File: config.mk
export PLATFORM = asap7
export DESIGN_NAME = fifo_sync_param
export DESIGN_NICKNAME = d
export VERILOG_FILES = /design/src/rtl/fifo_pkg.sv /design/src/rtl/fifo_mem.sv /design/src/rtl/fifo_sync_param.sv
export SDC_FILE = /design/constraint.sdc
export NUM_CORES = 1
export LEC_CHECK = 0
export BUFFER_PORTS_ARGS = -buffer_cell BUFx2_ASAP7_75t_R
export CORE_ASPECT_RATIO = 0.7
export CORE_MARGIN = 1.2
export CORE_UTILIZATION = 50
export CORNER = WC
export CTS_CLUSTER_SIZE = 24
export DETAILED_ROUTE_END_ITERATION = 6
export HOLD_SLACK_MARGIN = 12.0
export PLACE_DENSITY = 0.79
export SETUP_SLACK_MARGIN = 40.0
export SLEW_MARGIN = 40
export SYNTH_ARGS = -nofsm -noshare
export SYNTH_HDL_FRONTEND = slang
export SYNTH_HIERARCHICAL = 1
export SYNTH_MINIMUM_KEEP_SIZE = 0
export SYNTH_SLANG_ARGS = --single-unit
export TNS_END_PERCENT = 100
File: constraint.sdc
# times in ps, capacitances in fF
create_clock -name clk -period 910 [get_ports clk]
set_input_delay 91 -clock clk [delete_from_list [all_inputs] [get_ports clk]]
set_output_delay 91 -clock clk [all_outputs]
set_load 3 [all_outputs]
File: src/rtl/fifo_pkg.sv
// rtl/fifo_pkg.sv - shared mode constants, defaults and pointer sizing for the sync FIFO
package fifo_pkg;

  localparam int FIFO_STD  = 0;
  localparam int FIFO_FWFT = 1;

  localparam int DEFAULT_AE_THRESH = 2;
  localparam int DEFAULT_AF_MARGIN = 2;

  // One extra MSB beyond the address bits tells full apart from empty
  function automatic int ptr_width(input int depth);
    return $clog2(depth) + 1;
  endfunction

endpackage

File: src/rtl/fifo_mem.sv
// rtl/fifo_mem.sv - WIDTH x DEPTH register array, synchronous write, asynchronous read
module fifo_mem #(
  parameter int WIDTH = 8,
  parameter int DEPTH = 16
) (
  input  logic                     clk,
  input  logic                     we,
  input  logic [$clog2(DEPTH)-1:0] waddr,
  input  logic [WIDTH-1:0]         wdata,
  input  logic [$clog2(DEPTH)-1:0] raddr,
  output logic [WIDTH-1:0]         rdata
);

  logic [WIDTH-1:0] mem_q [DEPTH];

  // Storage is deliberately left unreset; pointers alone define valid contents
  always_ff @(posedge clk) begin
    if (we) begin
      mem_q[waddr] <= wdata;
    end
  end

  assign rdata = mem_q[raddr];

endmodule

File: src/rtl/fifo_sync_param.sv
// rtl/fifo_sync_param.sv - parametrised single-clock FIFO with FWFT option, occupancy count,
// programmable almost flags and one-cycle overflow/underflow pulses
module fifo_sync_param
  import fifo_pkg::*;
#(
  parameter int WIDTH     = 8,
  parameter int DEPTH     = 16,
  parameter int AF_THRESH = DEPTH - DEFAULT_AF_MARGIN,
  parameter int AE_THRESH = DEFAULT_AE_THRESH,
  parameter int FWFT      = FIFO_STD
) (
  input  logic                   clk,
  input  logic                   rst,
  input  logic                   wr_en,
  input  logic                   rd_en,
  input  logic [WIDTH-1:0]       datain,
  output logic [WIDTH-1:0]       dataout,
  output logic                   full,
  output logic                   empty,
  output logic                   almost_full,
  output logic                   almost_empty,
  output logic [$clog2(DEPTH):0] count,
  output logic                   overflow,
  output logic                   underflow
);

  localparam int AW = $clog2(DEPTH);
  localparam int PW = ptr_width(DEPTH);
  localparam logic [PW-1:0] AF_C = PW'(AF_THRESH);
  localparam logic [PW-1:0] AE_C = PW'(AE_THRESH);

  if (WIDTH < 1) begin : g_bad_width
    $error("fifo_sync_param: WIDTH must be >= 1");
  end
  if ((DEPTH < 4) || ((DEPTH & (DEPTH - 1)) != 0)) begin : g_bad_depth
    $error("fifo_sync_param: DEPTH must be a power of two >= 4");
  end
  if ((AF_THRESH < 1) || (AF_THRESH > DEPTH)) begin : g_bad_af
    $error("fifo_sync_param: AF_THRESH must be in 1..DEPTH");
  end
  if ((AE_THRESH < 0) || (AE_THRESH > DEPTH - 1)) begin : g_bad_ae
    $error("fifo_sync_param: AE_THRESH must be in 0..DEPTH-1");
  end
  if ((FWFT != FIFO_STD) && (FWFT != FIFO_FWFT)) begin : g_bad_mode
    $error("fifo_sync_param: FWFT must be 0 or 1");
  end

  logic [PW-1:0]    wr_ptr_q, wr_ptr_d;
  logic [PW-1:0]    rd_ptr_q, rd_ptr_d;
  logic [PW-1:0]    count_q, count_d;
  logic             overflow_q, overflow_d;
  logic             underflow_q, underflow_d;
  logic             full_w, empty_w;
  logic             wr_acc, rd_acc;
  logic [WIDTH-1:0] rd_data;

  // Equal pointers mean empty; same address with differing lap bit means full
  assign empty_w = (wr_ptr_q == rd_ptr_q);
  assign full_w  = (wr_ptr_q[AW] != rd_ptr_q[AW]) &&
                   (wr_ptr_q[AW-1:0] == rd_ptr_q[AW-1:0]);

  assign wr_acc = wr_en && !full_w;
  assign rd_acc = rd_en && !empty_w;

  always_comb begin
    wr_ptr_d    = wr_acc ? wr_ptr_q + PW'(1) : wr_ptr_q;
    rd_ptr_d    = rd_acc ? rd_ptr_q + PW'(1) : rd_ptr_q;
    overflow_d  = wr_en && full_w;
    underflow_d = rd_en && empty_w;
    count_d     = count_q;
    case ({wr_acc, rd_acc})
      2'b10:   count_d = count_q + PW'(1);
      2'b01:   count_d = count_q - PW'(1);
      default: count_d = count_q;
    endcase
  end

  always_ff @(posedge clk or negedge rst) begin
    if (!rst) begin
      wr_ptr_q    <= '0;
      rd_ptr_q    <= '0;
      count_q     <= '0;
      overflow_q  <= 1'b0;
      underflow_q <= 1'b0;
    end else begin
      wr_ptr_q    <= wr_ptr_d;
      rd_ptr_q    <= rd_ptr_d;
      count_q     <= count_d;
      overflow_q  <= overflow_d;
      underflow_q <= underflow_d;
    end
  end

  fifo_mem #(
    .WIDTH (WIDTH),
    .DEPTH (DEPTH)
  ) u_mem (
    .clk   (clk),
    .we    (wr_acc),
    .waddr (wr_ptr_q[AW-1:0]),
    .wdata (datain),
    .raddr (rd_ptr_q[AW-1:0]),
    .rdata (rd_data)
  );

  if (FWFT == FIFO_FWFT) begin : g_fwft
    assign dataout = empty_w ? '0 : rd_data;
  end else begin : g_std
    logic [WIDTH-1:0] dout_q, dout_d;

    always_comb begin
      dout_d = rd_acc ? rd_data : dout_q;
    end

    always_ff @(posedge clk or negedge rst) begin
      if (!rst) begin
        dout_q <= '0;
      end else begin
        dout_q <= dout_d;
      end
    end

    assign dataout = dout_q;
  end

  assign full         = full_w;
  assign empty        = empty_w;
  assign almost_full  = (count_q >= AF_C);
  assign almost_empty = (count_q <= AE_C);
  assign count        = count_q;
  assign overflow     = overflow_q;
  assign underflow    = underflow_q;

endmodule

# Word-level counts from Yosys, hierarchy flattened
# Memory sizes are Yosys's and may differ from the RTL's. A register that Yosys moved wholly into a read port is not among the register bits.
# Index checks and enable logic that the tools add are counted.
# totals
register_bits,17
mem_bits_rw,128
input_bits,12
out_inout_bits,19
elab_cells,29
memories,1
# mem_list
name,words,width,read_ports,rd_ports_with_merged_regs,write_ports,line_no,text
u_mem.mem_q,16,8,1,1,1,fifo_mem.sv:14,logic [WIDTH-1:0] mem_q [DEPTH];
# classes
n_addsub,4
n_lt_le_gt_ge,2
n_eq_ne,5
muxes,3
n_reduce_logical,9
# op_table
operator,count
$add A5 B1 Y5 const B,3
$pmux W5 S2,1
$eq A5 B5 Y1,1
$ge A5 B4 Y1 const B,1
$le A5 B2 Y1 const B,1
$logic_and A1 B1 Y1,5
$sub A5 B1 Y5 const B,1
$eq A4 B4 Y1,1
$logic_not A1 Y1,3
$eq A2 B1 Y1 const B,1
$eq A2 B2 Y1 const B,1
$mux W1,2
$reduce_bool A2 Y1,1
$ne A1 B1 Y1,1

# Logic depth before layout (Yosys ltp)
# Gate-level depths: netlist of the first run.
# depth
ltp_word,6
mapped_depth,14
ltp_nobuf,12

# Cells and area by module
# The synthesis of the first run kept the hierarchy.
# by_module_without_submodules
mod,n_inst,cells_each,area_per_inst_um2,seq_area_each_um2
fifo_mem,1,694,91.810,37.325
fifo_sync_param,1,160,22.964,9.477

# Least setup slack after synthesis of the first run
# No wires, ideal clock.
# synth_timing
path_type,register to register
start,register rd_ptr_q[0]
end,"register count_q[2], in the netlist count[2]"
setup_time_ps,35.7
arrival_time_ps,661.3
required_time_ps,874.3
path_slack_ps,212.9
path_stages_with_launch,14
path_buffers,2
period_less_slack_ps,697.1
path_cell_list,DFFASRHQNx1 -> BUFx6f -> XOR2x1 -> OR5x2 -> BUFx6f -> AND2x4 -> AND2x2 -> FAx1 -> INVx1 -> FAx1 -> INVx1 -> AO32x1 -> AO32x1 -> AO221x1
# synth_via
elab_chain_len,6
elab_cells_between_ends,11
classes_between,4 x eq/ne; 1 x mux; 6 x reduce/logical
# synth_lines
item,line_no,text
"start, declared",fifo_sync_param.sv:49,"logic [PW-1:0] rd_ptr_q, rd_ptr_d;"
"start signal, assigned",fifo_sync_param.sv:87,rd_ptr_q <= rd_ptr_d;
$eq A4 B4 Y1,fifo_sync_param.sv:60,(wr_ptr_q[AW-1:0] == rd_ptr_q[AW-1:0]);
$logic_and A1 B1 Y1,fifo_sync_param.sv:59,assign full_w = (wr_ptr_q[AW] != rd_ptr_q[AW]) &&
$logic_not A1 Y1,fifo_sync_param.sv:62,assign wr_acc = wr_en && !full_w;
$logic_and A1 B1 Y1,fifo_sync_param.sv:62,
$eq A2 B1 Y1 / $eq A2 B2 Y1 (equally long branches),fifo_sync_param.sv:71,"case ({wr_acc, rd_acc})"
$pmux W5 S2 / $reduce_bool A2 Y1 (equally long branches),-,
"end signal, assigned",fifo_sync_param.sv:88,count_q <= count_d;
"end, declared",fifo_sync_param.sv:50,"logic [PW-1:0] count_q, count_d;"
# Several ways; a longest one is shown, not always the timed one.
# A chain may end at the register's enable or synchronous reset.

# Final worst setup path of the first run
# layout_timing
start,register wr_ptr_q[0]
end,"register count_q[2], in the netlist count[2]"
# layout_via
elab_chain_len,6
elab_cells_between_ends,11
classes_between,4 x eq/ne; 1 x mux; 6 x reduce/logical
# layout_lines
item,line_no,text
"start, declared",fifo_sync_param.sv:48,"logic [PW-1:0] wr_ptr_q, wr_ptr_d;"
"start signal, assigned",fifo_sync_param.sv:86,wr_ptr_q <= wr_ptr_d;
$eq A4 B4 Y1,fifo_sync_param.sv:60,
$logic_and A1 B1 Y1,fifo_sync_param.sv:59,
$logic_not A1 Y1,fifo_sync_param.sv:62,
$logic_and A1 B1 Y1,fifo_sync_param.sv:62,
$eq A2 B1 Y1 / $eq A2 B2 Y1 (equally long branches),fifo_sync_param.sv:71,
$pmux W5 S2 / $reduce_bool A2 Y1 (equally long branches),-,
# Several ways; a longest one is shown, not always the timed one.

==> run_results.csv, run 1 <==
group,metric,value,unit
placement,dp_cells,967,
clocking,cts-root-buf,"BUFx4",
drt,routed_wl,2130,um
clocking,cts_setup_buffers,0,
clocking,clk_latency,126,ps
timing,fin_hold_ws,25.3,ps
min_path,hp-class,"input port to asynchronous set/reset pin",
run,cap_violations,0,
synth,synth_compound_area_share,22.1,%
synth,synthTopCellsByArea,"DFFHQNx1 33%, NAND2x1 13%, OA21x2 8.8%",
timing,hold_viol,0,
timing,slew_viol_final,0,
floorplanning,start_util,51.2,%
drt,drtAntennaViolNets,0,
clocking,clkTransAtPathRegs,24,ps
floorplanning,rows,46,
synth,synthSimpleGateAreaFrac,21.2,%
setup_path,reg2regPathDepth,11,
timing,fin_setup_tns,0,ps
setup_path,crit_path_end_kind,"flip-flop",
synth,ys_warn_count,33,
drt,drtIter0Drc,257,
final_layout,stdcell_area,122,um2
timing,fin_crit,756,ps
global_route,grt_pass1_vias,6531,
synth,synth_comb_area_leader,"compound AO/OA/AOI/OAI gates",
placement,placedInstanceArea,115,um2
synth,synthFlopType,"DFFHQNx1",
synth,yosysMostFrequentCell,"NAND2x1",
setup_path,reg2reg_slack,154,ps
synth,syn-mean-instance-area,0.134,um2
power,p_comb_share,46.2,%
setup_path,r2r_end,"count[2]$_DFFE_PN0P_",
power,leakagePower,1340,nW
clocking,cts_tree,"done",
setup_path,worstPathArrival,870,ps
power,switchingPower,0.000328,W
floorplanning,fp.dieH,15.1,um
drt,drc,0,
clocking,cts_resized,0,
floorplanning,die_w,20.5,um
placement,gp_congestion,0.603,
clocking,numCtsBuffers,17,
setup_path,rr_startpoint,"wr_ptr_q[0]$_DFFE_PN0P_",
drt,via_count,7431,
timing,max_freq,1320,MHz
power,p_clk_share,17.4,%
final_layout,drive_above_1_share,37.5,%
global_route,grt_max_degree,54,
power,pwr-share-seq,36.4,%
setup_path,path_class,"flip-flop to flip-flop",
global_route,grt_pass1_wl,3360,um
final_layout,fin_nets,915,
clocking,cts_num_sinks,153,
synth,synth_area,115,um2
power,p_int,0.000662,W
setup_path,critical_path.max_fanout,11,
final_layout,area_growth,6.71,%
clocking,htree_levels,4,
placement,dp_hpwl,1470,um
setup_path,cp.required,1024,ps
synth,synth_cell_types,40,
outcome,status,"complete, no violations",
drt,wl_per_cell,2.12,um
floorplanning,dieArea,309,um2
clocking,cts.hold.buffers_added,1,
synth,synth-seq-cells,153,
synth,synth-adder-area-share,0.356,%
final_layout,final_cells,1006,
timing,finClkSkew,7.69,ps
synth,synth_top_cell_by_area,"DFFHQNx1",
synth,synthCells,854,
power,switching_share,33.1,%
synth,synthArstFlopShare,16.3,%
drt,routed_via_density,7.39,
power,powerDensity,8100,nW/um2
global_route,grt-ovfl-total,0,
setup_path,cp-start-kind,"flip-flop",
floorplanning,coreArea,224,um2
timing,setup_viol,0,
timing,rsz0062_at_grt,"false",
synth,synth_common_cells,"169 x NAND2x1, 128 x DFFHQNx1, 99 x OA21x2, 97 x INVx1, 64 x OA211x2",
floorplanning,ios,31,
timing,finalCritPeriodShare,83.1,%
power,peakVddDrop,0.00207,V
global_route,grtUsageTotal,8.57,%
placement,io_buffers,30,
synth,yosys.area_share.xor_xnor,3.15,%
final_layout,diodes,0,
synth,synth.top_cell.area_share,32.5,%
timing,worst-slew-pin-transition,167,ps
synth,yosysSeqAreaShare,40.8,%
drt,firstDrtPassIters,4,
clocking,clockBufferDepth,2,
timing,maxSlewHeadroom,47.9,%
-- stage by stage --
step	util [%]	power (W)	setup slack, ps
final	54.7	0.000992	154
after global routing	54.7	0.00102	125
after CTS	54.3	0.000987	163
after detailed placement	51.3	0.000816	169
after global placement	49.7	0.000804	184
after floorplan	-	0.000782	213
-- placed cells by master, fill, tap and decap left out, types with 4 or more instances in the layout --
cell type    synthesis  layout
AND2x2               5       5
AND2x4              10      10
AND3x1              17      17
AO21x1              36      36
AO21x2               8       8
AO32x1               7       7
BUFx10               0      18
BUFx2               22      37
BUFx24               0       4
BUFx3                7      32
BUFx6f              36       9
DFFASRHQNx1         25      25
DFFHQNx1           128     128
INVx1               97      96
INVx2                4       4
INVx5                0       4
NAND2x1            169     169
NOR2x1              33      33
OA211x2             64      64
OA21x2              99      99
OA33x2              16      16
OR3x1                6       6
OR4x1                8       8
OR5x1                7       7
TIEHIx1              1      25
XNOR2x1              4       4
XNOR2x2             11      11
XOR2x2               5       5
-- worst max-delay path: stages, from the launching register on --
cell and delay (ps):
DFFASRHQNx1 134, XNOR2x2 59, AND4x1 96, AO21x1 79, AND2x2 53, FAx1 40, INVx1 32, FAx1 78
INVx1 30, AO32x1 49, AO32x1 45, AO221x1 47
-- flip-flops by register name, indices dropped and copies added, names as in the netlist --
register,cells
count,5
dataout,8
overflow,1
rd_ptr_q,5
u_mem/mem_q,128
underflow,1
wr_ptr_q,5
-- routing by layer --
metal / vias up / routed length (um) / GRT usage, %
M3: 445 / 949 / 14.8
M6: 0 / 0 / 0
M5: 0 / 54 / 2.40
M4: 59 / 241 / 2.60
M7: - / 0 / 0
M2: 4035 / 886 / 22.4
M1: 2892 / - / -
-- power groups by stage --
| stage | Sequential [W] | Combinational [W] | Clock, W |
|---|---|---|---|
| final | 0.000361 | 0.000458 | 0.000172 |
| after global routing | 0.000366 | 0.000479 | 0.000178 |
| after CTS | 0.000361 | 0.000453 | 0.000173 |
| after detailed placement | 0.000365 | 0.000451 | 0 |
| after global placement | 0.000365 | 0.000439 | 0 |
| after floorplan | 0.000356 | 0.000426 | 0 |
-- cell families after synthesis --
family | after synthesis
AND/OR/NAND/NOR | 265
AO/OA/AOI/OAI | 235
buffers and inverters | 176
flip-flops | 153
XOR/XNOR | 22
adder cells (fa/ha/maj) | 2
other | 1
-- how the worst max path moves through the flow --
| stage | from | endpoint | slack (ps) |
|---|---|---|---|
| after floorplan | rd_ptr_q[0]$_DFFE_PN0P_ | count[2]$_DFFE_PN0P_ | 213 |
| final | wr_ptr_q[0]$_DFFE_PN0P_ | count[2]$_DFFE_PN0P_ | 154 |
| after global routing | rd_ptr_q[0]$_DFFE_PN0P_ | count[2]$_DFFE_PN0P_ | 125 |
| after detailed placement | wr_ptr_q[0]$_DFFE_PN0P_ | count[2]$_DFFE_PN0P_ | 169 |
| after global placement | rd_ptr_q[0]$_DFFE_PN0P_ | count[2]$_DFFE_PN0P_ | 184 |
| after CTS | wr_ptr_q[0]$_DFFE_PN0P_ | count[2]$_DFFE_PN0P_ | 163 |
-- layout make-up --
cell class	count	area (um2)
multi-input combinational	524	53.7
timing repair buffer	78	7.01
clock inverter	7	0.919
tap	92	2.68
inverter	102	4.59
tie	25	1.09
sequential	153	46.8
clock buffer	25	5.67
fill	1063	102
(Power assumes the default switching activity.)
==> inputs of run 2 (changes only) <==
==> constraint.sdc (replaced) <==
# times in ps, capacitances in fF
create_clock -name clk -period 710 [get_ports clk]
set_input_delay 71 -clock clk [delete_from_list [all_inputs] [get_ports clk]]
set_output_delay 71 -clock clk [all_outputs]
set_load 3 [all_outputs]
==> run 2 against run 1 <==
Largest cell class unchanged; non-clock buffer count up 7; via count grew 0.85%; worst setup slack got worse by 100 ps; clock power grew 26%; fmax increased by 15%; design area fell by 0.55%; die area did not move; wire length grew 2.3%.
==> run_results.csv, run 2 (synthesis gave the netlist of run 1 again) <==
group,metric,value,unit
outcome,status,"complete, no violations",
setup_path,worstPathArrival,754,ps
setup_path,crit_start,"rd_ptr_q[2]$_DFFE_PN0P_",
clocking,htree_levels,4,
setup_path,cp-start-kind,"flip-flop",
drt,wl_per_cell,2.15,um
run,cap_violations,0,
final_layout,diodes,0,
timing,fin_setup_tns,0,ps
timing,finalCritPeriodShare,92.8,%
timing,rsz0062_at_grt,"false",
clocking,cts-root-buf,"BUFx4",
final_layout,final_cell_mix,"169 x NAND2x1, 128 x DFFHQNx1, 99 x OA21x2",
setup_path,crit_chain,"XOR2x2 > OR5x2 > AND2x4 > AND2x4 > FAx1 > INVx1 > FAx1 > INVx1 > AO32x1 > AO32x1 > AO221x1",
placement,gp_congestion,0.578,
drt,wl_m4,304,um
final_layout,area_growth,6.12,%
setup_path,max_stage_delay,118,ps
final_layout,mostFrequentLayoutCell,"NAND2x1",
timing,max_freq,1520,MHz
floorplanning,rows,46,
final_layout,fillCellCount,1105,
setup_path,reg2reg_slack,51,ps
power,peakVddDrop,0.00315,V
setup_path,crit_cells,11,
timing,slew_viol_final,0,
timing,maxSlewHeadroom,45.2,%
clocking,cts_tree,"done",
setup_path,crit_path_top_delay_cell,"DFFASRHQNx1",
floorplanning,die_w,20.5,um
timing,hold_viol,0,
drt,firstDrtPassIters,4,
min_path,hp-class,"input port to asynchronous set/reset pin",
final_layout,stdcell_area,122,um2
floorplanning,fp.dieH,15.1,um
placement,placedInstanceArea,114,um2
drt,drtAntennaViolNets,0,
clocking,numCtsBuffers,17,
final_layout,fin_nets,922,
final_layout,largest_reg_flops,128,
timing,fin_hold_ws,19.0,ps
global_route,grt_pass1_vias,6390,
power,leakagePower,1300,nW
setup_path,rr_startpoint,"rd_ptr_q[2]$_DFFE_PN0P_",
floorplanning,coreArea,224,um2
setup_path,critical_path.max_fanout,5,
timing,setup_viol,0,
global_route,grt_max_degree,48,
clocking,cts_num_sinks,153,
setup_path,path_buf_inv,2,
drt,routed_via_density,7.40,
drt,via_count,7494,
drt,drc,0,
clocking,clkTransAtPathRegs,25,ps
setup_path,r2r_end,"count[2]$_DFFE_PN0P_",
placement,io_buffers,30,
final_layout,regMostFlops,"u_mem/mem_q",
clocking,clockBufferDepth,2,
setup_path,path_class,"flip-flop to flip-flop",
floorplanning,ios,31,
timing,finClkSkew,10.1,ps
setup_path,crit_end,"count[2]$_DFFE_PN0P_",
global_route,grt-ovfl-total,0,
global_route,grtUsageTotal,8.56,%
setup_path,cp.required,805,ps
drt,wl_m2,897,um
final_layout,drive_above_1_share,38.1,%
timing,worst-slew-pin-transition,175,ps
setup_path,reg2regPathDepth,11,
setup_path,crit_family,"simple AND/OR/NAND/NOR gates",
drt,drtIter0Drc,271,
placement,dp_hpwl,1450,um
setup_path,crit_path_end_kind,"flip-flop",
floorplanning,start_util,51.2,%
timing,fin_crit,659,ps
global_route,grt_pass1_wl,3330,um
drt,routed_wl,2180,um
drt,wl_m3,928,um
clocking,clk_latency,127,ps
power,powerDensity,10500,nW/um2
floorplanning,dieArea,309,um2
==> run 2: changes by cell type in the layout (fill, tap and decap cells not counted), sizes merged <==
cell / previous run / this run
CKINVDC: 1 / 0
BUF: 103 / 111
==> run 2: cell type report <==
type                    instances  area [um2]  share of cell area, %
well taps                      92        2.68                   2.20
multi-input cells             524        53.8                   44.1
clock inverters                 6       0.481                  0.395
repair buffers                 85        6.63                   5.45
tie cells                      25        1.09                  0.898
clock buffers                  26        5.74                   4.72
inverters                     102        4.61                   3.78
flip-flops and latches        153        46.8                   38.4
==> run 2: worst min path at each step <==
stage / start / to / slack, ps / depth (start not counted)
3_3_place_gp: u_mem/mem_q[4][4]$_DFFE_PP_ / u_mem/mem_q[4][4]$_DFFE_PP_ / 97 / 2
5_1_grt: datain[7] / u_mem/mem_q[11][7]$_DFFE_PP_ / 17 / 2
3_5_place_dp: u_mem/mem_q[12][2]$_DFFE_PP_ / u_mem/mem_q[12][2]$_DFFE_PP_ / 97 / 2
2_1_floorplan: rst / count[0]$_DFFE_PN0P_ / 43 / 0
4_1_cts: rst / rd_ptr_q[0]$_DFFE_PN0P_ / 20 / 3
6_report: rst / wr_ptr_q[0]$_DFFE_PN0P_ / 19 / 3
==> run 2: stage by stage <==
step,util [%],total power (W),instances,setup slack [ps]
detailed placement,51.0,0.00105,963,40.4
global route,54.4,0.00132,1013,35.7
finish,54.4,0.00128,1013,51.4
global placement,50.5,0.00104,951,54.1
floorplan,-,0.00100,878,21.2
CTS,53.9,0.00126,1000,42.7
==> run 2: what timing repair did <==
item / 4_1_cts / 5_1_grt
resized for setup: 0 / 2
endpoints found under the setup margin: 2 / 7
hold buffers: 2 / 0
pin swaps: 0 / 4
hold endpoints to repair: 25 / 0
setup buffers: 3 / 13
==> run 2: worst reg2reg max path, stage by stage (launching register included) <==
cell and delay [ps]:
DFFASRHQNx1 118, XOR2x2 55, OR5x2 89, AND2x4 37, AND2x4 32, FAx1 40, INVx1 34, FAx1 89
INVx1 29, AO32x1 38, AO32x1 37, AO221x1 30
==> run 2: where the power goes <==
| part | leakage (nW) | switching [W] | internal (W) | total, W |
|---|---|---|---|---|
| clock network | 128 | 0.0000788 | 0.000137 | 0.000216 |
| logic | 700 | 0.000268 | 0.000336 | 0.000604 |
| registers | 475 | 0.0000748 | 0.000383 | 0.000458 |
| total | 1300 | 0.000421 | 0.000856 | 0.00128 |
==> run 2: routing by layer <==
| metal | share of wire [%] | vias up | global-route usage, % |
|---|---|---|---|
| M5 | 2.3 | 0 | 2.07 |
| M2 | 41 | 4001 | 23.6 |
| M6 | 0 | 0 | 0 |
| M3 | 43 | 533 | 14.1 |
| M4 | 14 | 54 | 2.50 |
| M1 | - | 2906 | - |
| M7 | 0 | - | 0 |
==> inputs of run 3 (changes only) <==
--- a/config.mk
+++ b/config.mk
@@ -14,6 +14,7 @@
 export DETAILED_ROUTE_END_ITERATION = 6
 export HOLD_SLACK_MARGIN = 12.0
 export PLACE_DENSITY = 0.79
+export RECOVER_POWER = 25
 export SETUP_SLACK_MARGIN = 40.0
 export SLEW_MARGIN = 40
 export SYNTH_ARGS = -nofsm -noshare
==> run 3 against run 2 <==
Clock-buffer cell count is the same; sequential power about the same; global-route usage stayed put; total power about the same; hold slack worse by 0.48 ps; critical path type unchanged; critical endpoint unchanged; highest routed layer unchanged.
==> run_results.csv, run 3 (synthesis gave the netlist of run 1 again) <==
group,metric,value,unit
global_route,grt-ovfl-total,0,
clocking,clk_latency,127,ps
timing,maxSlewHeadroom,45.7,%
placement,io_buffers,30,
floorplanning,ios,31,
timing,worst-slew-pin-transition,174,ps
setup_path,rr_startpoint,"rd_ptr_q[2]$_DFFE_PN0P_",
global_route,grtUsageTotal,8.56,%
floorplanning,start_util,51.2,%
clocking,numCtsBuffers,17,
clocking,cts_num_sinks,153,
drt,drc,0,
setup_path,worstPathArrival,759,ps
setup_path,crit_chain,"XOR2x2 > OR5x2 > AND2x2 > AND2x4 > FAx1 > INVx1 > FAx1 > INVx1 > AO32x1 > AO32x1 > AO221x1",
power,p_comb_share,47.3,%
clocking,cts-root-buf,"BUFx4",
timing,finalCritPeriodShare,93.5,%
timing,hold_viol,0,
setup_path,critical_path.max_fanout,5,
min_path,hp-class,"input port to asynchronous set/reset pin",
final_layout,fin_nets,922,
clocking,clockBufferDepth,2,
setup_path,crit_path_end_kind,"flip-flop",
setup_path,r2r_end,"count[2]$_DFFE_PN0P_",
power,peakVddDrop,0.00315,V
global_route,grt_max_degree,48,
power,switching_share,33.0,%
placement,gp_congestion,0.578,
setup_path,cp-start-kind,"flip-flop",
drt,routed_wl,2180,um
timing,setup_viol,0,
placement,dp_cells,963,
drt,wl_per_cell,2.15,um
global_route,grt_pass1_vias,6390,
setup_path,max_stage_delay,118,ps
setup_path,path_class,"flip-flop to flip-flop",
setup_path,path_buf_inv,2,
final_layout,largest_reg_flops,128,
final_layout,area_growth,6.06,%
final_layout,multi_input_area,53.7,um2
final_layout,mostFrequentLayoutCell,"NAND2x1",
timing,rsz0062_at_grt,"false",
timing,finClkSkew,10.2,ps
final_layout,seqCellArea,46.8,um2
clocking,clkTransAtPathRegs,26,ps
final_layout,regMostFlops,"u_mem/mem_q",
final_layout,final_cells,1013,
power,powerDensity,10500,nW/um2
drt,routed_via_density,7.41,
timing,max_freq,1510,MHz
power,switchingPower,0.000421,W
power,p_clk_share,16.9,%
drt,drtIter0Drc,283,
drt,drtAntennaViolNets,0,
setup_path,crit_start,"rd_ptr_q[2]$_DFFE_PN0P_",
clocking,htree_levels,4,
final_layout,fillCellCount,1107,
timing,fin_setup_tns,0,ps
clocking,cts_tree,"done",
setup_path,cp.required,805,ps
timing,slew_viol_final,0,
final_layout,diodes,0,
setup_path,crit_family,"simple AND/OR/NAND/NOR gates",
placement,dp_hpwl,1450,um
global_route,grt_pass1_wl,3330,um
setup_path,reg2regPathDepth,11,
setup_path,reg2reg_slack,46,ps
floorplanning,fp.dieH,15.1,um
floorplanning,dieArea,309,um2
floorplanning,die_w,20.5,um
power,leakagePower,1300,nW
power,p_int,0.000855,W
drt,via_count,7509,
final_layout,drive_above_1_share,38.1,%
power,pwr-share-seq,35.8,%
timing,fin_crit,664,ps
drt,firstDrtPassIters,4,
run,cap_violations,0,
floorplanning,rows,46,
floorplanning,coreArea,224,um2
outcome,status,"complete, no violations",
final_layout,final_cell_mix,"169 x NAND2x1, 128 x DFFHQNx1, 99 x OA21x2",
setup_path,crit_path_top_delay_cell,"DFFASRHQNx1",
==> run 3: cell count changes in the layout (fill, tap and decap cells not counted) <==
cell,previous run,this run
BUFx3,20,19
AND2x4,11,10
AND2x2,4,5
BUFx2,66,67
==> run 3: layout make-up <==
class / instances / area share, %
multi-input cells: 524 / 44.1
clock buffers: 26 / 4.72
flip-flops and latches: 153 / 38.4
repair buffers: 85 / 5.44
well taps: 92 / 2.20
clock inverters: 6 / 0.395
inverters: 102 / 3.78
tie cells: 25 / 0.898
==> run 3: worst max path at each step <==
stage | cells after the start | endpoint | slack [ps]
floorplan | 13 | count[2]$_DFFE_PN0P_ | 21
global placement | 11 | count[2]$_DFFE_PN0P_ | 54
detailed placement | 11 | count[2]$_DFFE_PN0P_ | 40
CTS | 11 | count[2]$_DFFE_PN0P_ | 43
global route | 11 | count[2]$_DFFE_PN0P_ | 30
finish | 11 | count[2]$_DFFE_PN0P_ | 46
==> run 3: power groups by stage <==
stage,clock (W),combinational (W),sequential [W]
CTS,0.000217,0.000588,0.000459
finish,0.000216,0.000604,0.000458
detailed placement,0,0.000581,0.000466
floorplan,0,0.000547,0.000456
global route,0.000223,0.000631,0.000463
global placement,0,0.000573,0.000465
==> run 3: per-layer routing <==
metal  global-route usage [%]  share of wire [%]  wire (um)
M7                          0                  0          0
M6                          0                  0          0
M5                       2.07                2.3         51
M4                       2.50                 13        290
M3                       14.1                 43        929
M2                       23.6                 42        907
==> run 3: per-stage QoR <==
| stage | hold WS [ps] | utilization (%) | instance area [um2] | power (W) | worst slack, ps |
|---|---|---|---|---|---|
| final | 18.5 | 54.3 | 122 | 0.00128 | 46.1 |
| after global placement | 97.0 | 50.5 | 113 | 0.00104 | 54.1 |
| after detailed placement | 97.0 | 51.0 | 114 | 0.00105 | 40.4 |
| after CTS | 20.0 | 53.9 | 121 | 0.00126 | 42.7 |
| after global routing | 16.7 | 54.3 | 122 | 0.00132 | 29.8 |
| after floorplan | 42.8 | - | 116 | 0.00100 | 21.2 |
==> run 3: tightest hold or removal path: stages <==
cell   delay (ps)
BUFx2          19
BUFx2          23
BUFx2          84
==> run 3: repair_timing <==
item,CTS,global route
pin swaps,0,4
setup buffers,3,13
setup endpoints to repair,2,7
gates resized for setup,0,2
hold endpoints to repair,25,0
hold buffers,2,0
